This run uses the IHP SG13G2 PDK with a modified .lib file. The gates' delay, capacitance and power values were changed, so the results differ from those of the original IHP SG13G2. The other PDK files (.lef, .gds, wire RC) are unchanged.

==> src/rtl/vga_pkg.sv <==
// Shared VGA timing constants and types used by the rectangle fill engine
// and the output stage.
package vga_pkg;

    localparam int H_VISIBLE    = 640;
    localparam int H_FRONT      = 16;
    localparam int H_SYNC       = 96;
    localparam int H_BACK       = 48;
    localparam int H_SYNC_START = H_VISIBLE + H_FRONT;
    localparam int H_SYNC_END   = H_SYNC_START + H_SYNC;
    localparam int H_TOTAL      = H_SYNC_END + H_BACK;

    localparam int V_VISIBLE    = 480;
    localparam int V_FRONT      = 10;
    localparam int V_SYNC       = 2;
    localparam int V_BACK       = 33;
    localparam int V_SYNC_START = V_VISIBLE + V_FRONT;
    localparam int V_SYNC_END   = V_SYNC_START + V_SYNC;
    localparam int V_TOTAL      = V_SYNC_END + V_BACK;

    localparam int PX_X_W = 10;
    localparam int PX_Y_W = 9;

    typedef struct packed {
        logic [PX_X_W-1:0] x;
        logic [PX_Y_W-1:0] y;
        logic [7:0]        r;
        logic [7:0]        g;
        logic [7:0]        b;
    } pixel_t;

    typedef enum logic [1:0] {
        IDLE,
        SETUP,
        EMIT,
        FIN
    } rect_state_e;

endpackage

==> src/rtl/vga_raster_counter.sv <==
// Loadable raster-order x/y walker over an inclusive [xl..xr] x [yt..yb] window.
// Shared by the fill engine and later blit/clear blocks.
module vga_raster_counter #(
    parameter int X_W = 10,
    parameter int Y_W = 9
) (
    input  logic           clk,
    input  logic           rst,
    input  logic           load,
    input  logic           advance,
    input  logic [X_W-1:0] xl,
    input  logic [X_W-1:0] xr,
    input  logic [Y_W-1:0] yt,
    input  logic [Y_W-1:0] yb,
    output logic [X_W-1:0] cx,
    output logic [Y_W-1:0] cy,
    output logic           last
);

    assign last = (cx == xr) && (cy == yb);

    // Advancing at the final pixel holds position, so the counter can never run past xr/yb.
    always_ff @(posedge clk) begin
        if (rst) begin
            cx <= '0;
            cy <= '0;
        end else if (load) begin
            cx <= xl;
            cy <= yt;
        end else if (advance) begin
            if (cx != xr) begin
                cx <= cx + 1'b1;
            end else if (cy != yb) begin
                cx <= xl;
                cy <= cy + 1'b1;
            end
        end
    end

endmodule

==> src/rtl/vga_rect_fill.sv <==
// Rectangle fill engine: emits every visible pixel of one command rectangle
// in raster order over a valid/ready beat interface.
//
// state | meaning
// IDLE  | waiting for start; command inputs latched on start
// SETUP | normalised/clipped bounds settle; counter loaded or command found empty
// EMIT  | one beat per px_valid & px_ready transfer
// FIN   | one-cycle done pulse, then back to IDLE
module vga_rect_fill
    import vga_pkg::*;
#(
    parameter int H_RES = H_VISIBLE,
    parameter int V_RES = V_VISIBLE,
    parameter int X_W   = 10,
    parameter int Y_W   = 9
) (
    input  logic           clk,
    input  logic           rst,
    input  logic           start,
    input  logic [X_W-1:0] x0,
    input  logic [Y_W-1:0] y0,
    input  logic [X_W-1:0] x1,
    input  logic [Y_W-1:0] y1,
    input  logic [7:0]     r_cmd,
    input  logic [7:0]     g_cmd,
    input  logic [7:0]     b_cmd,
    output logic           busy,
    output logic           done,
    output logic           px_valid,
    input  logic           px_ready,
    output logic [X_W-1:0] x_out,
    output logic [Y_W-1:0] y_out,
    output logic [7:0]     r_out,
    output logic [7:0]     g_out,
    output logic [7:0]     b_out
);

    localparam logic [X_W-1:0] X_LIMIT = X_W'(H_RES);
    localparam logic [Y_W-1:0] Y_LIMIT = Y_W'(V_RES);
    localparam logic [X_W-1:0] X_LAST  = X_W'(H_RES - 1);
    localparam logic [Y_W-1:0] Y_LAST  = Y_W'(V_RES - 1);

    rect_state_e state;

    logic [X_W-1:0] x0_q, x1_q;
    logic [Y_W-1:0] y0_q, y1_q;

    logic [X_W-1:0] xl, xr_raw, xr;
    logic [Y_W-1:0] yt, yb_raw, yb;
    logic           empty;

    logic [X_W-1:0] cx;
    logic [Y_W-1:0] cy;
    logic           last;
    logic           load;
    logic           advance;
    logic           transfer;

    // Bounds derive from the latched corners, so they stay stable for the whole command.
    always_comb begin
        xl     = (x0_q < x1_q) ? x0_q : x1_q;
        xr_raw = (x0_q < x1_q) ? x1_q : x0_q;
        yt     = (y0_q < y1_q) ? y0_q : y1_q;
        yb_raw = (y0_q < y1_q) ? y1_q : y0_q;
        xr     = (xr_raw > X_LAST) ? X_LAST : xr_raw;
        yb     = (yb_raw > Y_LAST) ? Y_LAST : yb_raw;
        empty  = (xl >= X_LIMIT) || (yt >= Y_LIMIT);
    end

    assign transfer = (state == EMIT) && px_valid && px_ready;
    assign load     = (state == SETUP) && !empty;
    assign advance  = transfer && !last;

    vga_raster_counter #(
        .X_W (X_W),
        .Y_W (Y_W)
    ) u_raster (
        .clk     (clk),
        .rst     (rst),
        .load    (load),
        .advance (advance),
        .xl      (xl),
        .xr      (xr),
        .yt      (yt),
        .yb      (yb),
        .cx      (cx),
        .cy      (cy),
        .last    (last)
    );

    assign x_out = cx;
    assign y_out = cy;

    always_ff @(posedge clk) begin
        if (rst) begin
            state    <= IDLE;
            busy     <= 1'b0;
            done     <= 1'b0;
            px_valid <= 1'b0;
            x0_q     <= '0;
            x1_q     <= '0;
            y0_q     <= '0;
            y1_q     <= '0;
            r_out    <= '0;
            g_out    <= '0;
            b_out    <= '0;
        end else begin
            done <= 1'b0;
            case (state)
                IDLE: begin
                    if (start) begin
                        x0_q  <= x0;
                        x1_q  <= x1;
                        y0_q  <= y0;
                        y1_q  <= y1;
                        r_out <= r_cmd;
                        g_out <= g_cmd;
                        b_out <= b_cmd;
                        busy  <= 1'b1;
                        state <= SETUP;
                    end
                end
                SETUP: begin
                    if (empty) begin
                        busy  <= 1'b0;
                        done  <= 1'b1;
                        state <= FIN;
                    end else begin
                        px_valid <= 1'b1;
                        state    <= EMIT;
                    end
                end
                EMIT: begin
                    if (transfer && last) begin
                        px_valid <= 1'b0;
                        busy     <= 1'b0;
                        done     <= 1'b1;
                        state    <= FIN;
                    end
                end
                FIN: begin
                    state <= IDLE;
                end
                default: begin
                    state <= IDLE;
                end
            endcase
        end
    end

endmodule

==> config.mk <==
export PLATFORM = ihp-sg13g2
export DESIGN_NAME = vga_rect_fill
export DESIGN_NICKNAME = d
export VERILOG_FILES = /design/src/rtl/vga_pkg.sv /design/src/rtl/vga_raster_counter.sv /design/src/rtl/vga_rect_fill.sv
export SDC_FILE = /design/constraint.sdc
export NUM_CORES = 1
export LEC_CHECK = 0
export BUFFER_PORTS_ARGS = -buffer_cell sg13g2_buf_2
export CORE_ASPECT_RATIO = 0.5
export CORE_MARGIN = 24
export CORE_UTILIZATION = 30
export DETAILED_ROUTE_END_ITERATION = 6
export GPL_ROUTABILITY_DRIVEN = 1
export LIB_FILES = /design/modified/sg13g2_stdcell_typ_1p20V_25C.lib
export PLACE_DENSITY_LB_ADDON = 0.25
export SYNTH_ARGS = -nofsm -noshare
export SYNTH_HDL_FRONTEND = slang
export SYNTH_SLANG_ARGS = --single-unit
==> constraint.sdc <==
create_clock -name clk -period 2.7 [get_ports clk]
set_clock_uncertainty 0.15 [all_clocks]
set_input_delay 0.675 -clock clk [delete_from_list [all_inputs] [get_ports clk]]
set_output_delay 0.675 -clock clk [all_outputs]
set_load 0.1 [all_outputs]
==> ihp-sg13g2_excerpts/config.mk <==
# Some lines of ihp-sg13g2/config.mk
# The design's config.mk overrides what is set with ?=.
export DONT_USE_CELLS += \
sg13g2_lgcp_1 \
sg13g2_sighold \
sg13g2_slgcp_1 \
sg13g2_dfrbp_2
export MIN_ROUTING_LAYER    ?= Metal2
export MAX_ROUTING_LAYER    ?= Metal5
==> ihp-sg13g2_excerpts/tech.lef <==
# Some lines of ihp-sg13g2/lef/sg13g2_tech.lef
LAYER Metal1
  TYPE ROUTING ;
  DIRECTION HORIZONTAL ;
  PITCH 0.42 ;
  WIDTH 0.16 ;
END Metal1
LAYER Metal2
  TYPE ROUTING ;
  DIRECTION VERTICAL ;
  PITCH 0.48 ;
  WIDTH 0.20 ;
END Metal2
LAYER Metal3
  TYPE ROUTING ;
  DIRECTION HORIZONTAL ;
  PITCH 0.42 ;
  WIDTH 0.20 ;
END Metal3
LAYER Metal4
  TYPE ROUTING ;
  DIRECTION VERTICAL ;
  PITCH 0.48 ;
  WIDTH 0.20 ;
END Metal4
LAYER Metal5
  TYPE ROUTING ;
  DIRECTION HORIZONTAL ;
  PITCH 0.42 ;
  WIDTH 0.20 ;
END Metal5
# Some lines of ihp-sg13g2/lef/sg13g2_stdcell.lef
SITE CoreSite
  CLASS CORE ;
  SIZE 0.48 BY 3.78 ;
END CoreSite
==> ihp-sg13g2_excerpts/setRC.tcl <==
# Some lines of ihp-sg13g2/setRC.tcl
# Resistance in kohm and capacitance in pF, per um of wire. Final timing uses extracted values instead.
set_layer_rc -layer Metal2 -resistance 2.53519E-03 -capacitance 1.69121E-04
set_layer_rc -layer Metal3 -resistance 1.54329E-03 -capacitance 1.82832E-04
set_layer_rc -layer Metal4 -resistance 6.31424E-04 -capacitance 1.66454E-04
set_layer_rc -layer Metal5 -resistance 6.84051E-04 -capacitance 8.57431E-05
set_wire_rc -signal -resistance 2.07259E-03 -capacitance 1.73072E-04
set_wire_rc -clock -resistance 2.48603E-03 -capacitance 1.44812E-04
==> ihp-sg13g2_excerpts/modified/cells.lib <==
/* modified .lib: these are not the original PDK's values */
/* An excerpt, not the whole library; the values are the modified ones that the flow read. It holds,
   for a selection of cell families, the type with the most instances after synthesis (run 1). Some
   cells of the worst setup path after synthesis (run 1) are included. Some of that path's arcs have
   their delay table, with only the index points near the path's slews and loads. Of an arc's
   conditions, only those that set its delay on the path are kept. The other tables are samples, cut
   to their first index points. Everything else is left out. */
/* /design/modified/sg13g2_stdcell_typ_1p20V_25C.lib (modified) */
library (sg13g2_stdcell_typ_1p20V_25C) {
  delay_model : table_lookup;
  capacitive_load_unit (1,pf);
  leakage_power_unit : "1pW";
  time_unit : "1ns";
  voltage_unit : "1V";
  nom_voltage : 1.2;
  power_lut_template (POWER_7x7ds1) {
    variable_1 : input_transition_time;
    variable_2 : total_output_net_capacitance;
  }
  lu_table_template (TIMING_DELAY_7x7ds1) {
    variable_1 : input_net_transition;
    variable_2 : total_output_net_capacitance;
  }
  power_lut_template (passive_POWER_7x1ds1) {
    variable_1 : input_transition_time;
  }
  cell (sg13g2_a21oi_1) {
    area : 9.072;
    cell_leakage_power : 149.965;
    pin (Y) {
      direction : "output";
      function : "!((A1*A2)+B1)";
      timing () {
        related_pin : "A2";
        timing_sense : negative_unate;
        timing_type : combinational;
        cell_fall (TIMING_DELAY_7x7ds1) {
          index_1 ("0.0186, 0.0966, 0.174");
          index_2 ("0.001, 0.0234, 0.039");
          values ( \
            "0.038042, 0.120271, 0.17596", \
            "0.0630969, 0.152757, 0.208908", \
            "0.0795666, 0.180893, 0.239304" \
          );
        }
      }
      internal_power () {
        related_pin : "B1";
        rise_power (POWER_7x7ds1) {
          index_1 ("0.0186, 0.0966, 0.174");
          index_2 ("0.001, 0.0234");
          values ( \
            "0.00160949, 0.00193062", \
            "0.00156683, 0.00175201", \
            "0.00167735, 0.00169707" \
          );
        }
      }
    }
    pin (A1) {
      direction : "input";
      capacitance : 0.00355643;
    }
    pin (A2) {
      direction : "input";
      capacitance : 0.0035984;
    }
    pin (B1) {
      direction : "input";
      capacitance : 0.00339638;
    }
  }
  cell (sg13g2_and2_1) {
    area : 9.072;
    cell_leakage_power : 288.981;
    pin (X) {
      direction : "output";
      function : "(A*B)";
      timing () {
        related_pin : "A";
        timing_sense : positive_unate;
        timing_type : combinational;
        cell_rise (TIMING_DELAY_7x7ds1) {
          index_1 ("0.0186, 0.0966");
          index_2 ("0.001, 0.0234");
          values ( \
            "0.0961314, 0.195869", \
            "0.142806, 0.243955" \
          );
        }
      }
    }
    pin (A) {
      direction : "input";
      capacitance : 0.00300022;
    }
    pin (B) {
      direction : "input";
      capacitance : 0.00299262;
    }
  }
  cell (sg13g2_buf_1) {
    area : 7.2576;
    cell_leakage_power : 116.936;
    pin (X) {
      direction : "output";
      function : "A";
    }
    pin (A) {
      direction : "input";
      capacitance : 0.00244446;
    }
  }
  cell (sg13g2_buf_4) {
    area : 14.5152;
    pin (X) {
      direction : "output";
      function : "A";
      timing () {
        related_pin : "A";
        timing_sense : positive_unate;
        timing_type : combinational;
        cell_fall (TIMING_DELAY_7x7ds1) {
          index_1 ("0.0966, 0.174");
          index_2 ("0.001, 0.0936");
          values ( \
            "0.149768, 0.247583", \
            "0.186787, 0.287731" \
          );
        }
      }
    }
    pin (A) {
      direction : "input";
      capacitance : 0.00399832;
    }
  }
  cell (sg13g2_dfrbpq_1) {
    area : 48.9888;
    cell_leakage_power : 699.407;
    pin (Q) {
      direction : "output";
      function : "IQ";
      timing () {
        related_pin : "CLK";
        timing_sense : non_unate;
        timing_type : rising_edge;
        cell_fall (TIMING_DELAY_7x7ds1) {
          index_1 ("0.0186, 0.0966, 0.174");
          index_2 ("0.001, 0.0234");
          values ( \
            "0.166628, 0.225847", \
            "0.207246, 0.266601", \
            "0.234551, 0.293876" \
          );
        }
      }
    }
    pin (CLK) {
      direction : "input";
      capacitance : 0.00335131;
      internal_power () {
        rise_power (passive_POWER_7x1ds1) {
          index_1 ("0.0186, 0.0966");
          values ( \
            "0.00695948, 0.00671611" \
          );
        }
      }
    }
    pin (D) {
      direction : "input";
      capacitance : 0.00171774;
    }
    pin (RESET_B) {
      direction : "input";
      capacitance : 0.00615486;
    }
    ff (IQ,IQN) {
      clear : "RESET_B'";
      clocked_on : "CLK";
      next_state : "D";
    }
  }
  cell (sg13g2_inv_1) {
    area : 5.4432;
    cell_leakage_power : 97.655;
    pin (Y) {
      direction : "output";
      function : "!(A)";
      timing () {
        related_pin : "A";
        timing_sense : negative_unate;
        timing_type : combinational;
        cell_rise (TIMING_DELAY_7x7ds1) {
          index_1 ("0.0186, 0.0966, 0.174");
          index_2 ("0.001, 0.0234");
          values ( \
            "0.0205647, 0.0848969", \
            "0.0398334, 0.127379", \
            "0.0494593, 0.16103" \
          );
        }
      }
    }
    pin (A) {
      direction : "input";
      capacitance : 0.00306817;
    }
  }
  cell (sg13g2_mux2_1) {
    area : 18.144;
    cell_leakage_power : 438.483;
    pin (X) {
      direction : "output";
      function : "(!S*A0)+(S*A1)";
      timing () {
        related_pin : "S";
        timing_sense : negative_unate;
        timing_type : combinational;
        when : "(A0 * !A1)";
        cell_fall (TIMING_DELAY_7x7ds1) {
          index_1 ("0.0186, 0.0966, 0.174, 0.3294");
          index_2 ("0.001, 0.0234");
          values ( \
            "0.153854, 0.227199", \
            "0.190911, 0.264177", \
            "0.214525, 0.28766", \
            "0.248398, 0.321637" \
          );
        }
      }
    }
    pin (A0) {
      direction : "input";
      capacitance : 0.0025303;
    }
    pin (A1) {
      direction : "input";
      capacitance : 0.002625;
    }
    pin (S) {
      direction : "input";
      capacitance : 0.00459578;
    }
  }
  cell (sg13g2_nand2_1) {
    area : 7.2576;
    cell_leakage_power : 140.555;
    pin (Y) {
      direction : "output";
      function : "!(A*B)";
      internal_power () {
        related_pin : "B";
        rise_power (POWER_7x7ds1) {
          index_1 ("0.0186, 0.0966");
          index_2 ("0.001, 0.0234");
          values ( \
            "0.00212915, 0.00229019", \
            "0.00196264, 0.0021416" \
          );
        }
      }
    }
    pin (A) {
      direction : "input";
      capacitance : 0.00337654;
    }
    pin (B) {
      direction : "input";
      capacitance : 0.0034844;
    }
  }
  cell (sg13g2_nand4_1) {
    area : 10.8864;
    pin (Y) {
      direction : "output";
      function : "!(A*B*C*D)";
      timing () {
        related_pin : "D";
        timing_sense : negative_unate;
        timing_type : combinational;
        cell_fall (TIMING_DELAY_7x7ds1) {
          index_1 ("0.0186, 0.0966");
          index_2 ("0.001, 0.0234");
          values ( \
            "0.0862746, 0.271326", \
            "0.113146, 0.301584" \
          );
        }
      }
    }
    pin (A) {
      direction : "input";
      capacitance : 0.00335911;
    }
    pin (B) {
      direction : "input";
      capacitance : 0.0035221;
    }
    pin (C) {
      direction : "input";
      capacitance : 0.00354401;
    }
    pin (D) {
      direction : "input";
      capacitance : 0.00350923;
    }
  }
  cell (sg13g2_nor2_1) {
    area : 7.2576;
    cell_leakage_power : 161.701;
    pin (Y) {
      direction : "output";
      function : "!(A+B)";
    }
    pin (A) {
      direction : "input";
      capacitance : 0.00297987;
    }
    pin (B) {
      direction : "input";
      capacitance : 0.00286068;
    }
  }
  cell (sg13g2_nor4_2) {
    area : 21.7728;
    pin (Y) {
      direction : "output";
      function : "!(A+B+C+D)";
      timing () {
        related_pin : "C";
        timing_sense : negative_unate;
        timing_type : combinational;
        cell_rise (TIMING_DELAY_7x7ds1) {
          index_1 ("0.0186, 0.0966");
          index_2 ("0.001, 0.0468");
          values ( \
            "0.119851, 0.480123", \
            "0.150866, 0.514344" \
          );
        }
      }
    }
    pin (A) {
      direction : "input";
      capacitance : 0.0056437;
    }
    pin (B) {
      direction : "input";
      capacitance : 0.00560282;
    }
    pin (C) {
      direction : "input";
      capacitance : 0.00555862;
    }
    pin (D) {
      direction : "input";
      capacitance : 0.00542329;
    }
  }
  cell (sg13g2_o21ai_1) {
    area : 9.072;
    cell_leakage_power : 168.431;
    pin (Y) {
      direction : "output";
      function : "!((A1+A2)*B1)";
      timing () {
        related_pin : "A1";
        timing_sense : negative_unate;
        timing_type : combinational;
        cell_rise (TIMING_DELAY_7x7ds1) {
          index_1 ("0.0186, 0.0966, 0.174");
          index_2 ("0.001, 0.0234");
          values ( \
            "0.0668415, 0.223627", \
            "0.0953483, 0.256032", \
            "0.113884, 0.283765" \
          );
        }
      }
    }
    pin (A1) {
      direction : "input";
      capacitance : 0.00293325;
    }
    pin (A2) {
      direction : "input";
      capacitance : 0.00290632;
    }
    pin (B1) {
      direction : "input";
      capacitance : 0.00279238;
    }
  }
  cell (sg13g2_or2_1) {
    area : 9.072;
    cell_leakage_power : 174.64;
    pin (X) {
      direction : "output";
      function : "(A+B)";
    }
    pin (A) {
      direction : "input";
      capacitance : 0.00209844;
    }
    pin (B) {
      direction : "input";
      capacitance : 0.00195255;
    }
  }
  cell (sg13g2_or4_1) {
    area : 14.5152;
    pin (X) {
      direction : "output";
      function : "(A+B+C+D)";
      timing () {
        related_pin : "D";
        timing_sense : positive_unate;
        timing_type : combinational;
        cell_rise (TIMING_DELAY_7x7ds1) {
          index_1 ("0.0186, 0.0966, 0.174");
          index_2 ("0.001, 0.0234, 0.039");
          values ( \
            "0.0793172, 0.170965, 0.230964", \
            "0.130473, 0.2234, 0.283627", \
            "0.162743, 0.257623, 0.317711" \
          );
        }
      }
    }
    pin (A) {
      direction : "input";
      capacitance : 0.00219967;
    }
    pin (B) {
      direction : "input";
      capacitance : 0.00212258;
    }
    pin (C) {
      direction : "input";
      capacitance : 0.00209473;
    }
    pin (D) {
      direction : "input";
      capacitance : 0.00202495;
    }
  }
  cell (sg13g2_tiehi) {
    area : 7.2576;
    cell_leakage_power : 64.4534;
    pin (L_HI) {
      direction : "output";
      function : "1";
    }
  }
  cell (sg13g2_xnor2_1) {
    area : 14.5152;
    cell_leakage_power : 338.895;
    pin (Y) {
      direction : "output";
      function : "!(A^B)";
      timing () {
        related_pin : "A";
        timing_sense : non_unate;
        timing_type : combinational;
        cell_rise (TIMING_DELAY_7x7ds1) {
          index_1 ("0.0186, 0.0966");
          index_2 ("0.001, 0.0234, 0.039");
          values ( \
            "0.0766985, 0.262845, 0.389649", \
            "0.115532, 0.308202, 0.435519" \
          );
        }
      }
    }
    pin (A) {
      direction : "input";
      capacitance : 0.00528448;
    }
    pin (B) {
      direction : "input";
      capacitance : 0.00478301;
    }
  }
}
Results with the modified .lib:
# Word-level counts from Yosys, hierarchy flattened
# Cells that the tools add are included.
# op_classes
n_addsub	2
order_cmp	6
n_eq_ne	12
muxes	27
reduce_logical	21
# op_table
operator	n
10-bit two-way mux	7
9-bit two-way mux	7
10-bit by 1-bit adder with 10-bit output, second input constant	1
10-bit == test	1
10-bit >= comparator, second input constant	1
10-bit > comparator, second input constant	1
10-bit less-than comparator	1
10-bit inequality test	1
9-bit by 1-bit adder with 9-bit output, second input constant	1
9-bit == test	1
9-bit >= comparator, second input constant	1
9-bit > comparator, second input constant	1
9-bit less-than comparator	1
9-bit inequality test	1
2-bit inequality test, second input constant	4
2-bit case mux with 4 select lines	1
1-bit two-way mux	7
1-bit logical AND	6
2-bit AND reduction	3
3-bit AND reduction	2
2-bit nonzero test	3
3-bit nonzero test	2
2-bit == test, second input constant	2
2-bit two-way mux	2
8 further kinds	10
# totals
regBits	86
input_bits	66
output_inout_bits	46
word_cells	81

# Longest topological paths before layout
# Gate-level depths: netlist (run 1).
# depth
depth_word	10
depth_mapped	17
mapped_depth_nobuf	12

# Modules after synthesis
# Synthesis (run 1) repeated with hierarchy kept, for this count alone.
# hier_totals
cells_unflattened	652
hier_area_um2	9586.9
# modules_own_cells
module	n_inst	cells_per_inst	area_per_inst_um2	seq_area_each_um2
vga_rect_fill	1	455	6823.8	3282.2
vga_raster_counter	1	197	2763.1	930.8

# Worst setup path after synthesis (run 1)
# OpenSTA, ideal clock, no wires.
# synth_path
path_type	register to register
startpoint	reg y1_q[1]
endpoint	reg u_raster.cy[8]
setup_ns	0.140
arrival_time_ns	2.613
required_time_ns	2.410
slack_ns	-0.202
path_stages_with_launch	18
path_buffers	5
synth_period_minus_slack_ns	2.902
cell_sequence	dfrbpq_1 -> buf_2 -> nor2b_1 -> o21ai_1 -> a21oi_1 -> a221oi_1 -> buf_2 -> buf_4 -> mux2_1 -> o21ai_1 -> nor2b_1 -> or4_1 -> buf_2 -> nand4_1 -> buf_4 -> nor4_2 -> mux2_1 -> o21ai_1
# synth_via
elab_chain_len	10
word_cells_on_any_way	19
cone_classes	order compare: 3; eq/ne: 3; mux: 4; reduce/logical: 9
# synth_lines
element	line	rtl
from (decl)	vga_rect_fill.sv:46	logic [Y_W-1:0] y0_q, y1_q;
from (signal assigned)	vga_rect_fill.sv:115	y1_q <= y1;
9-bit less-than comparator	vga_rect_fill.sv:63, vga_rect_fill.sv:64	
9-bit two-way mux	vga_rect_fill.sv:64	yb_raw = (y0_q < y1_q) ? y1_q : y0_q;
9-bit > comparator	vga_rect_fill.sv:66	yb = (yb_raw > Y_LAST) ? Y_LAST : yb_raw;
9-bit two-way mux	vga_rect_fill.sv:66	
9-bit == test	vga_raster_counter.sv:20	assign last = (cx == xr) && (cy == yb);
1-bit logical AND	vga_raster_counter.sv:20	
1-bit zero test	vga_rect_fill.sv:72	assign advance = transfer && !last;
1-bit logical AND	vga_rect_fill.sv:72	
2-bit nonzero test (no source line)	n/a	
3-bit AND reduction (no source line)	n/a	
to (signal assigned)	vga_raster_counter.sv:29	cy <= yt;
to (signal assigned)	vga_raster_counter.sv:35	cy <= cy + 1'b1;
to (decl)	vga_raster_counter.sv:16	output logic [Y_W-1:0] cy,
# Parallel ways exist; a longest one is shown, timed or not.
# A chain may end at the register's enable or synchronous reset.

# Worst setup path after layout (run 1)
# layout_path
startpoint	reg x0_q[2]
endpoint	reg u_raster.cy[8]
# layout_via
elab_chain_len	10
word_cells_on_any_way	19
cone_classes	order compare: 3; eq/ne: 3; mux: 4; reduce/logical: 9
# layout_lines
element	line	rtl
from (decl)	vga_rect_fill.sv:45	logic [X_W-1:0] x0_q, x1_q;
from (signal assigned)	vga_rect_fill.sv:100	x0_q <= '0;
from (signal assigned)	vga_rect_fill.sv:112	x0_q <= x0;
10-bit less-than comparator	vga_rect_fill.sv:61, vga_rect_fill.sv:62	
10-bit two-way mux	vga_rect_fill.sv:62	xr_raw = (x0_q < x1_q) ? x1_q : x0_q;
10-bit > comparator	vga_rect_fill.sv:65	xr = (xr_raw > X_LAST) ? X_LAST : xr_raw;
10-bit two-way mux	vga_rect_fill.sv:65	
10-bit == test	vga_raster_counter.sv:20	
1-bit logical AND	vga_raster_counter.sv:20	
1-bit zero test	vga_rect_fill.sv:72	
1-bit logical AND	vga_rect_fill.sv:72	
2-bit nonzero test (no source line)	n/a	
3-bit AND reduction (no source line)	n/a	
# Parallel ways exist; a longest one is shown, timed or not.

# The excerpt's cells in the synthesized netlist (run 1)
# synth_cell_usage
lib_cell	n	area_um2
nand2_1	162	1175.7
a21oi_1	102	925.3
dfrbpq_1	86	4213.0
buf_1	42	304.8
o21ai_1	37	335.7
inv_1	33	179.6
nor2_1	31	225.0
mux2_1	21	381.0
xnor2_1	13	188.7
nand4_1	12	130.6
and2_1	11	99.8
or2_1	7	63.5
buf_4	6	87.1
or4_1	4	58.1
nor4_2	2	43.5
tiehi	1	7.3
other types (17)	185	2026.2
total	755	10445.0

# Cell delays on the worst setup path before layout (run 1)
# OpenSTA, ideal clock, no wires.
# synth_launch
path_type	register to register
launch_clk_at_ns	0.0000
# synth_path_arcs
lib_cell	arc	edge_in_out	in_slew_ns	fanout	output_load_pF	cell_delay_ns
dfrbpq_1	CLK -> Q	rise -> fall	0.0000	1	0.0028	0.1616
buf_2	A -> X	fall -> fall	0.0212	7	0.0202	0.1322
nor2b_1	B_N -> Y	fall -> fall	0.0655	1	0.0028	0.1094
o21ai_1	A1 -> Y	fall -> rise	0.0410	1	0.0036	0.0937
a21oi_1	A2 -> Y	rise -> fall	0.0758	1	0.0035	0.0662
a221oi_1	B2 -> Y	fall -> rise	0.0408	1	0.0029	0.1151
buf_2	A -> X	rise -> rise	0.0928	5	0.0241	0.1914
buf_4	A -> X	rise -> rise	0.0928	10	0.0392	0.2133
mux2_1	S -> X	rise -> fall	0.0863	1	0.0028	0.1921
o21ai_1	A1 -> Y	fall -> rise	0.0395	1	0.0022	0.0833
nor2b_1	B_N -> Y	rise -> rise	0.0627	1	0.0021	0.1276
or4_1	D -> X	rise -> rise	0.0757	1	0.0029	0.1245
buf_2	A -> X	rise -> rise	0.0362	6	0.0186	0.1373
nand4_1	D -> Y	rise -> fall	0.0745	2	0.0068	0.1537
buf_4	A -> X	fall -> fall	0.1369	10	0.0331	0.2035
nor4_2	C -> Y	fall -> rise	0.0652	2	0.0094	0.2051
mux2_1	S -> X	rise -> fall	0.2209	1	0.0027	0.2304
o21ai_1	A2 -> Y	fall -> rise	0.0413	1	0.0017	0.0721
# synth_capture
arrival_time_ns	2.6126
required_time_ns	2.4103
slack_ns	-0.2023

Results with the modified .lib:
==> results of run 1 <==
[logic make-up (layout without fill, tap and decap cells)]
logic type                count (synthesis)  in the layout  synth area share
DFF                                      86             86            0.4034
buffers and inverters                   102            371           0.07852
and+or+nand+nor                         355            355            0.2951
muxes                                    21             21           0.03648
other                                     1             86         0.0006948
AOI/OAI and AO/OA                       173            173            0.1622
xor gates and xnor gates                 17             17           0.02362
[per-layer routing]
metal   wire (um)  part of all wire
Metal2      15870              0.61
Metal3       9676              0.37
Metal4        624             0.024
Metal5          0                 0
[power groups by stage]
stage	Clock (mW)	Sequential, mW	Combinational [mW]
2_1_floorplan	0	1.35	0.522
3_3_place_gp	0	1.21	0.896
3_5_place_dp	0	1.22	0.906
4_1_cts	1.23	1.20	0.965
5_1_grt	1.29	1.21	1.08
6_report	1.20	1.20	0.982
[timing repair]
item | in CTS | in global routing
setup buffers | 13 | 8
hold buffers | 0 | 0
endpoints found under the setup margin | 23 | 23
pin swaps | 21 | 14
gates resized for setup | 31 | 12
[worst max-delay path, stage by stage, from the launching register on]
cell and delay [ns]:
dfrbpq_2 0.22, xor2_1 0.17, nor3_2 0.09, a221oi_1 0.26, or2_1 0.22, buf_1 0.13
nand4_1 0.16, nor4_2 0.18, a221oi_1 0.08, nor4_2 0.22, nand4_1 0.24, buf_4 0.23
nor4_2 0.19, mux2_1 0.24, o21ai_1 0.08
[final timing paths]
check / to / cells past startpoint / from
worst max-delay path: u_raster.cy[8] / 14 / x0_q[2]
worst min-delay path: r_out[4] / 2 / r_out[4]
worst max register to register: u_raster.cy[8] / 14 / x0_q[2]
worst min register to register: r_out[4] / 2 / r_out[4]
[area by class of cell]
| cell class | instances | area [sq um] |
|---|---|---|
| fillers | 2238 | 19800 |
| multi-input cells | 566 | 5547 |
| flip-flops and latches | 86 | 4226 |
| clock inverters | 10 | 54.43 |
| repair buffers | 311 | 2685 |
| clock buffers | 17 | 749.3 |
| tie cells | 86 | 624.2 |
| inverters | 33 | 179.6 |
[placed cells by master (no fill, tap or decap)]
master	synthesis	routed
buf_1	42	169
nand2_1	162	159
buf_2	17	129
a21oi_1	102	98
tiehi	1	86
dfrbpq_1	86	79
inv_1	33	43
o21ai_1	37	37
nand2b_1	35	35
nor2_1	31	24
nand3_1	24	24
mux2_1	21	21
buf_16	0	16
a221oi_1	14	14
nor3_1	20	14
a22oi_1	13	13
xnor2_1	13	13
nand4_1	12	12
buf_8	4	12
and2_1	11	10
and4_1	10	10
nor2b_1	10	9
and3_1	9	9
or2_1	7	7
nor3_2	1	7
nor2_2	0	7
dfrbpq_2	0	7
a21o_1	7	6
nor4_2	2	5
nand3b_1	5	5
a21oi_2	0	4
xor2_1	4	4
or4_1	4	4
nor4_1	7	4
or3_1	4	4
nand2_2	0	3
nor2b_2	1	2
buf_4	6	2
a21o_2	0	1
and2_2	0	1
[flip-flops by register name, indices dropped and copies added, names as in the netlist, 9 cells and up]
name and cells:
y0_q 9, x0_q 10, u_raster.cx 10, y1_q 9
x1_q 10, u_raster.cy 9
==> metrics.cfg, run 1 <==
[worst_setup_path]
end_kind = flip-flop
cp-start-kind = flip-flop
cp.required_ns = 2.91
critPathMaxFanout = 6
cp.arrival_ns = 3.22
ff2ff_setup_slack_ns = -0.31
worstSetupPathType = flip-flop to flip-flop

[cts]
clk_pin_slew_worst_paths_ns = 0.05
cts_tree = built
cts-htree-levels = 4
clk-insertion-delay-late_ns = 0.50
cts_max_path_buffers = 2
clock_sinks = 86
cts_inserted_buffers = 17
cts_root_buf = buf_8

[detailed_routing]
routed_wl_mm = 26.17
num_vias = 5995
wl_per_cell_um = 23.60
ant_nets = 0
vias_per_cell = 5.406
dr.first_iter.drc_count = 303
drtPass1Iterations = 4
drc_errors = 0

[floorplan]
num_io_pins = 112
start_util = 0.3084
coreArea_sq_mm = 0.03387
num_rows = 34
die_h_um = 179.9
dieArea_sq_mm = 0.05612
tap_cells = 0
fp.dieW_um = 311.9

[synth]
yosys_warnings = 1
ys_top_cells_by_area = dfrbpq_1 (40%), nand2_1 (11%), a21oi_1 (8.9%), mux2_1 (3.6%), o21ai_1 (3.2%)
syn_inst = 755
yosys-top-cells-count = nand2_1 (162), a21oi_1 (102), dfrbpq_1 (86)
yosys.cell_types.count = 33
yosys_most_used_dff = dfrbpq_1
synth-seq-area-share = 0.4034
ys_ff_latch = 86
avgSynthCellArea_sq_um = 13.84
synthDominantCellAreaShare = 0.4034
synth_largest_area_cell = dfrbpq_1
synth.most_common_cell = nand2_1
netlist_area_sq_mm = 0.01045

[power_and_ir_drop]
internal_power_mw = 2.215
swShare = 0.3443
leakagePower_nw = 1471
p_sw_mw = 1.164
power_frac_seq = 0.355
design_power_total_mw = 3.381
combPwrFrac = 0.291
ir_drop_v = 0.003959
cellPowerDensity_mw_per_mm2 = 240.3
power.share.clock = 0.354

[place]
port_buffers = 111
place.gp.congestion = 0.4723
post-place-cells = 1061
placed_area_sq_mm = 0.01284
dp_slack_ns = -0.4245
hpwl_mm = 21.14

[timing]
rsz0062_at_grt = yes
finalMaxSlewViolations = 0
fin_tns_setup_ns = -5.247
slew_headroom = 0.8188
fanout_violations = 1
setup_violations = 23
period_needed_ns = 3.008
finalHoldViolCount = 0
tightest_slew_ns = 0.4543
setup_ws_ns = -0.3082
hold_ws_ns = 0.1706
min_period_over_period = 1.114
max_freq_mhz = 332.4

[global_route]
grt_util_metal3 = 0.08435
metal4_usage = 0
grt_pass1_wl_mm = 40.62
antenna_found_initial = 0
grt_pass1_vias = 6034
track_usage = 0.06234
use_metal2 = 0.1769
busiest_layer = Metal2
overflow = 0
grt_max_degree = 17

[cells_and_area]
finalNetCount = 1167
final_cells = 1109
synthToLayoutAreaGrowth_pct = 34.65
drive_gt1_frac = 0.1767
antenna_cells = 0
design_area_sq_mm = 0.01407
final_core_util = 0.4153

[min_path]
min_path_type = flip-flop to flip-flop

[run_status]
status = finished with violations
failed_checks = max-fanout violations, negative setup slack

[job]
maxCapViolCount = 0

(Power assumes the default switching activity.)
==> inputs of run 2 (changes only) <==
TNS_END_PERCENT = 30   (was default)
Results with the modified .lib:
==> run 2 against run 1 <==
Against the previous run: critical path depth did not move; combinational power down 5.2%; global-route usage is 0.19 points lower; worst setup slack improved by 0.037 ns; first-iteration DRC count down 28%; fmax grew 1.2%; the run still ends with max-fanout violations, negative setup slack unresolved; flip-flop and latch count unchanged; sequential share of layout area rose by 0.61 points; non-clock buffer count shrank 11; cell area fell by 2.0%; register-to-register slack improved by 0.04 ns.
==> metrics.cfg, run 2 (synthesis results as in run 1) <==
[worst_setup_path]
cp-start-kind = flip-flop
cp.required_ns = 2.92  ; about the same
cp_cell_sequence = nor2b_2 -> nor3_1 -> a221oi_1 -> or2_1 -> nand3_1 -> nor4_2 -> nand4_1 -> a22oi_1 -> nand4_1 -> buf_4 -> buf_1 -> nor3_2 -> xnor2_1 -> a21oi_1
critPathMaxFanout = 8  ; +2
slowest_delay_ns = 0.27  ; about the same
cpMaxStageDelayCell = nand3_1
worstSetupPathType = flip-flop to flip-flop
end_kind = flip-flop
crit_buf_inv = 2  ; unchanged
crit_top_cell = nand4_1
crit_family = simple AND/OR/NAND/NOR gates
cp.arrival_ns = 3.19  ; -0.03 ns
ff2ff_setup_slack_ns = -0.27  ; +0.04 ns

[detailed_routing]
vias_per_cell = 5.354  ; -0.95%
dr.first_iter.drc_count = 219  ; -28%
ant_nets = 0  ; unchanged
drtPass1Iterations = 4  ; unchanged
routed_wl_mm = 25.37  ; -3.1%
drc_errors = 0  ; unchanged
wl_per_cell_um = 23.10  ; -2.1%
num_vias = 5879  ; -1.9%

[place]
place.gp.congestion = 0.4637  ; -1.8%
dp_slack_ns = -0.2574  ; +0.1670 ns
hpwl_mm = 20.74  ; -1.9%
post-place-cells = 1061  ; unchanged
port_buffers = 111  ; unchanged
placed_area_sq_mm = 0.01283  ; about the same

[cts]
cts_inserted_buffers = 17  ; unchanged
cts_tree = built
clk_pin_slew_worst_paths_ns = 0.05  ; about the same
cts_max_path_buffers = 2  ; unchanged
clk-insertion-delay-late_ns = 0.49  ; about the same
cts-htree-levels = 4  ; unchanged
clock_sinks = 86  ; unchanged
cts_root_buf = buf_8

[cells_and_area]
design_area_sq_mm = 0.01379  ; -2.0%
synthToLayoutAreaGrowth_pct = 31.98
finalNetCount = 1156  ; -0.94%
top_regs = u_raster.cx x10, x0_q x10, x1_q x10
final_core_util = 0.4071  ; -0.008251
antenna_cells = 0  ; unchanged
final_cells = 1098  ; -0.99%
fill_cells = 2178  ; -2.7%
final_common_cell = buf_1
final_cell_mix = buf_1 (162), nand2_1 (160), buf_2 (131)
drive_gt1_frac = 0.1621  ; -0.01462

[run_status]
status = finished with violations
failed_checks = max-fanout violations, negative setup slack

[timing]
max_freq_mhz = 336.5  ; +1.2%
finalHoldViolCount = 0  ; unchanged
fanout_violations = 1  ; unchanged
min_period_over_period = 1.101  ; -0.01356
period_needed_ns = 2.972  ; -0.03661 ns
rsz0062_at_grt = yes
setup_ws_ns = -0.2716  ; +0.03661 ns
tightest_slew_ns = 0.4155  ; -0.03875 ns
setup_violations = 23  ; unchanged
finalMaxSlewViolations = 0  ; unchanged
slew_headroom = 0.8343  ; +0.01545

[min_path]
min_path_type = flip-flop to flip-flop

[power_and_ir_drop]
power.share.clock = 0.358  ; +0.004
swShare = 0.3431  ; -0.001231
cellPowerDensity_mw_per_mm2 = 240.6  ; +0.12%
ir_drop_v = 0.01961  ; +400%
power_frac_seq = 0.362  ; +0.007
internal_power_mw = 2.178  ; -1.7%
combPwrFrac = 0.281  ; -0.010
leakagePower_nw = 1504  ; +2.3%
p_sw_mw = 1.138  ; -2.2%

[floorplan]
die_h_um = 179.9  ; unchanged
start_util = 0.3084  ; unchanged
num_io_pins = 112  ; unchanged
num_rows = 34  ; unchanged
coreArea_sq_mm = 0.03387  ; unchanged
tap_cells = 0  ; unchanged
dieArea_sq_mm = 0.05612  ; unchanged
fp.dieW_um = 311.9  ; unchanged

[global_route]
grt_pass1_wl_mm = 39.62  ; -2.4%
grt_pass1_vias = 6007  ; -0.45%
track_usage = 0.06046  ; -0.001876
overflow = 0  ; unchanged
antenna_found_initial = 0  ; unchanged
grt_max_degree = 17  ; unchanged

[job]
maxCapViolCount = 0  ; unchanged

-- run 2: cell types whose count changed in the layout (fill, tap and decap cells not counted), moves of 2 or more --
cell	before	now
buf_8	12	3
a21oi_2	4	1
buf_4	2	5
nor2_2	7	2
nor4_2	5	3
nor3_1	14	16
nor2_1	24	29
buf_2	129	131
a21oi_1	98	101
nor3_2	7	5
buf_1	169	162
nor4_1	4	6
-- run 2: power groups by stage --
stage          clock, mW  combinational [mW]  sequential (mW)
2_1_floorplan          0               0.521             1.35
4_1_cts             1.22               0.928             1.20
3_5_place_dp           0               0.901             1.22
6_report            1.19               0.931             1.20
5_1_grt             1.28                1.02             1.21
3_3_place_gp           0               0.891             1.21
-- run 2: worst reg2reg max path, stage by stage, from the launching register on --
cell,delay [ns]
dfrbpq_1,0.21
nor2b_2,0.15
nor3_1,0.08
a221oi_1,0.26
or2_1,0.22
nand3_1,0.27
nor4_2,0.25
nand4_1,0.16
a22oi_1,0.15
nand4_1,0.18
buf_4,0.22
buf_1,0.14
nor3_2,0.15
xnor2_1,0.19
a21oi_1,0.08
-- run 2: what timing repair did --
action,CTS,global route
pin swaps,16,5
hold buffers,0,0
setup buffers,10,0
setup endpoints to repair,23,23
resized for setup,21,2
-- run 2: layer usage --
metal,vias up,global-route usage,wire length [um]
Metal5,-,0,0
Metal4,0,0,422
Metal3,81,0.08417,9625
Metal2,2568,0.1684,15320
Metal1,3230,-,-
-- run 2: through the flow --
stage / setup TNS (ns) / hold WS [ns] / total power, mW
2_1_floorplan: -0.5108 / 0.1710 / 1.875
5_1_grt: -9.325 / 0.1767 / 3.514
3_5_place_dp: -3.991 / 0.1579 / 2.117
4_1_cts: -2.665 / 0.1742 / 3.353
6_report: -3.342 / 0.1696 / 3.317
3_3_place_gp: -3.178 / 0.1532 / 2.105
-- run 2: cell type report --
cell class,instances,area [sq um],area share
Inverter,33,181.4,0.01316
Multi-Input combinational cell,566,5467,0.3966
Tie cell,86,624.2,0.04528
Clock buffer,17,749.3,0.05436
Sequential cell,86,4226,0.3065
Timing Repair Buffer,300,2484,0.1802
Clock inverter,10,54.43,0.003948
-- run 2: worst paths after layout --
path | start | to | cells past startpoint
max | x1_q[3] | u_raster.cy[5] | 14
min | b_out[3] | b_out[3] | 2
max reg2reg | x1_q[3] | u_raster.cy[5] | 14
min reg2reg | b_out[3] | b_out[3] | 2
==> inputs of run 3 (changes only) <==
BUFFER_PORTS_ARGS = default   (was -buffer_cell sg13g2_buf_2)
DONT_BUFFER_PORTS = 1   (was default)
Results with the modified .lib:
==> run 3 against run 2 <==
Against the previous run: the flow still finishes with violations (max-fanout violations, negative setup slack); fmax shrank 4.5%; highest routed layer unchanged; critical path depth down 1; cell area decreased by 7.0%; worst setup slack worse by 0.14 ns.
==> metrics.cfg, run 3 (synthesis results as in run 1) <==
[run_status]
failed_checks = max-fanout violations, negative setup slack
status = finished with violations

[floorplan]
fp.dieW_um = 311.9  ; unchanged
num_rows = 34  ; unchanged
die_h_um = 179.9  ; unchanged
coreArea_sq_mm = 0.03387  ; unchanged
dieArea_sq_mm = 0.05612  ; unchanged
tap_cells = 0  ; unchanged
num_io_pins = 112  ; unchanged
start_util = 0.3084  ; unchanged

[timing]
setup_violations = 23  ; unchanged
max_freq_mhz = 321.4  ; -4.5%
min_period_over_period = 1.152  ; +0.05170
setup_ws_ns = -0.4112  ; -0.1396 ns
fin_tns_setup_ns = -7.014  ; -3.672 ns
tightest_slew_ns = 0.7704  ; +0.3549 ns
period_needed_ns = 3.111  ; +0.1396 ns
finalMaxSlewViolations = 0  ; unchanged
fanout_violations = 1  ; unchanged
slew_headroom = 0.6927  ; -0.1415
rsz0062_at_grt = yes
finalHoldViolCount = 0  ; unchanged

[cells_and_area]
final_cells = 986  ; -10%
final_core_util = 0.3785  ; -0.02855
fill_cells = 2229  ; +2.3%
final_common_cell = buf_1
finalNetCount = 1044  ; -9.7%
final_cell_mix = buf_1 (163), nand2_1 (161), a21oi_1 (99)
top_regs = u_raster.cx x10, x0_q x10, x1_q x10
final-seq-area_sq_mm = 0.004220  ; -0.13%
antenna_cells = 0  ; unchanged
synthToLayoutAreaGrowth_pct = 22.72
multi_input_comb_area_sq_mm = 0.005492  ; +0.46%
drive_gt1_frac = 0.06795  ; -0.09416

[global_route]
overflow = 0  ; unchanged
antenna_found_initial = 0  ; unchanged
grt_pass1_vias = 5658  ; -5.8%
track_usage = 0.05969  ; -0.0007673
grt_pass1_wl_mm = 38.84  ; -2.0%
grt_max_degree = 79  ; +62

[worst_setup_path]
cp.arrival_ns = 3.31  ; +0.12 ns
cp_cell_sequence = xor2_1 -> nor3_2 -> a221oi_1 -> or2_1 -> nand3_1 -> nor4_2 -> nand4_1 -> a22oi_1 -> nand4_1 -> buf_4 -> nor4_2 -> mux2_1 -> o21ai_1
critPathMaxFanout = 8  ; unchanged
slowest_delay_ns = 0.32  ; +0.05 ns
cp-start-kind = flip-flop
cpMaxStageDelayCell = a221oi_1
end_kind = flip-flop
worstSetupPathType = flip-flop to flip-flop
cp.required_ns = 2.90  ; -0.02 ns

[cts]
cts_inserted_buffers = 17  ; unchanged
cts_tree = built
cts-htree-levels = 4  ; unchanged
cts_max_path_buffers = 2  ; unchanged
cts_root_buf = buf_8
clk-insertion-delay-late_ns = 0.49  ; about the same
clock_sinks = 86  ; unchanged
clk_pin_slew_worst_paths_ns = 0.05  ; about the same

[detailed_routing]
vias_per_cell = 5.719  ; +6.8%
wl_per_cell_um = 25.48  ; +10%
drc_errors = 0  ; unchanged
num_vias = 5639  ; -4.1%
routed_wl_mm = 25.12  ; -0.96%
dr.first_iter.drc_count = 243  ; +11%
ant_nets = 0  ; unchanged
drtPass1Iterations = 4  ; unchanged

[place]
hpwl_mm = 20.17  ; -2.8%
port_buffers = 0  ; -100%
post-place-cells = 951  ; -10%
place.gp.congestion = 0.4669  ; +0.69%

[power_and_ir_drop]
ir_drop_v = 0.006658  ; -66%
cellPowerDensity_mw_per_mm2 = 255.5  ; +6.2%
leakagePower_nw = 1552  ; +3.2%

[min_path]
min_path_type = input port to flip-flop

[job]
maxCapViolCount = 0  ; unchanged

## run 3: final cells by class
| type | instances | area share |
|---|---|---|
| inverters | 33 | 0.01401 |
| repair buffers | 188 | 0.1169 |
| clock buffers | 17 | 0.05846 |
| tie cells | 86 | 0.04869 |
| flip-flops and latches | 86 | 0.3292 |
| clock inverters | 10 | 0.004246 |
| multi-input cells | 566 | 0.4285 |
## run 3: per-layer routing
metal / track usage / routed length [um] / vias up
Metal5: 0 / 0 / -
Metal3: 0.08489 / 9664 / 116
Metal4: 0 / 707 / 0
Metal1: - / - / 3014
Metal2: 0.1639 / 14750 / 2509
## run 3: worst paths after layout
path / startpoint / to / slack (ns) / cells after the start
worst max register to register: x0_q[2] / u_raster.cy[8] / -0.41 / 13
worst min register to register: state[1] / state[1] / 0.25 / 2
worst min-delay path: rst / x0_q[1] / 0.09 / 1
worst max-delay path: x0_q[2] / u_raster.cy[8] / -0.41 / 13
## run 3: power breakdown
group | total, mW | internal, mW | switching (mW)
clock network | 1.20 | 0.709 | 0.486
registers | 1.30 | 1.15 | 0.147
logic | 0.780 | 0.291 | 0.489
total | 3.27 | 2.15 | 1.12
## run 3: critical path, delay by kind of cell, from the launching register on
kind | cells | cell delay, ns
muxes | 1 | 0.24
xor gates and xnor gates | 1 | 0.17
DFF | 1 | 0.21
and+or+nand+nor | 7 | 1.39
buffers and inverters | 1 | 0.23
AOI/OAI and AO/OA | 3 | 0.59
## run 3: timing repair
item / CTS / global route
setup endpoints to repair: 23 / 23
pin swaps: 5 / 13
gates resized for setup: 8 / 17
setup buffers: 4 / 4
hold endpoints to repair: 0 / 0
hold buffers: 0 / 0
## run 3: through the flow
stage | instance area [sq um] | total power, mW | hold WS [ns] | setup WS, ns
final | 12820 | 3.275 | 0.09050 | -0.4112
after global routing | 12820 | 3.459 | 0.09062 | -0.6323
after CTS | 12720 | 3.297 | 0.1007 | -0.3776
after detailed placement | 11830 | 2.069 | 0.2325 | -0.4912
after global placement | 11830 | 2.063 | 0.2191 | -0.4100
after floorplan | 11130 | 1.875 | 0.1710 | -0.1394
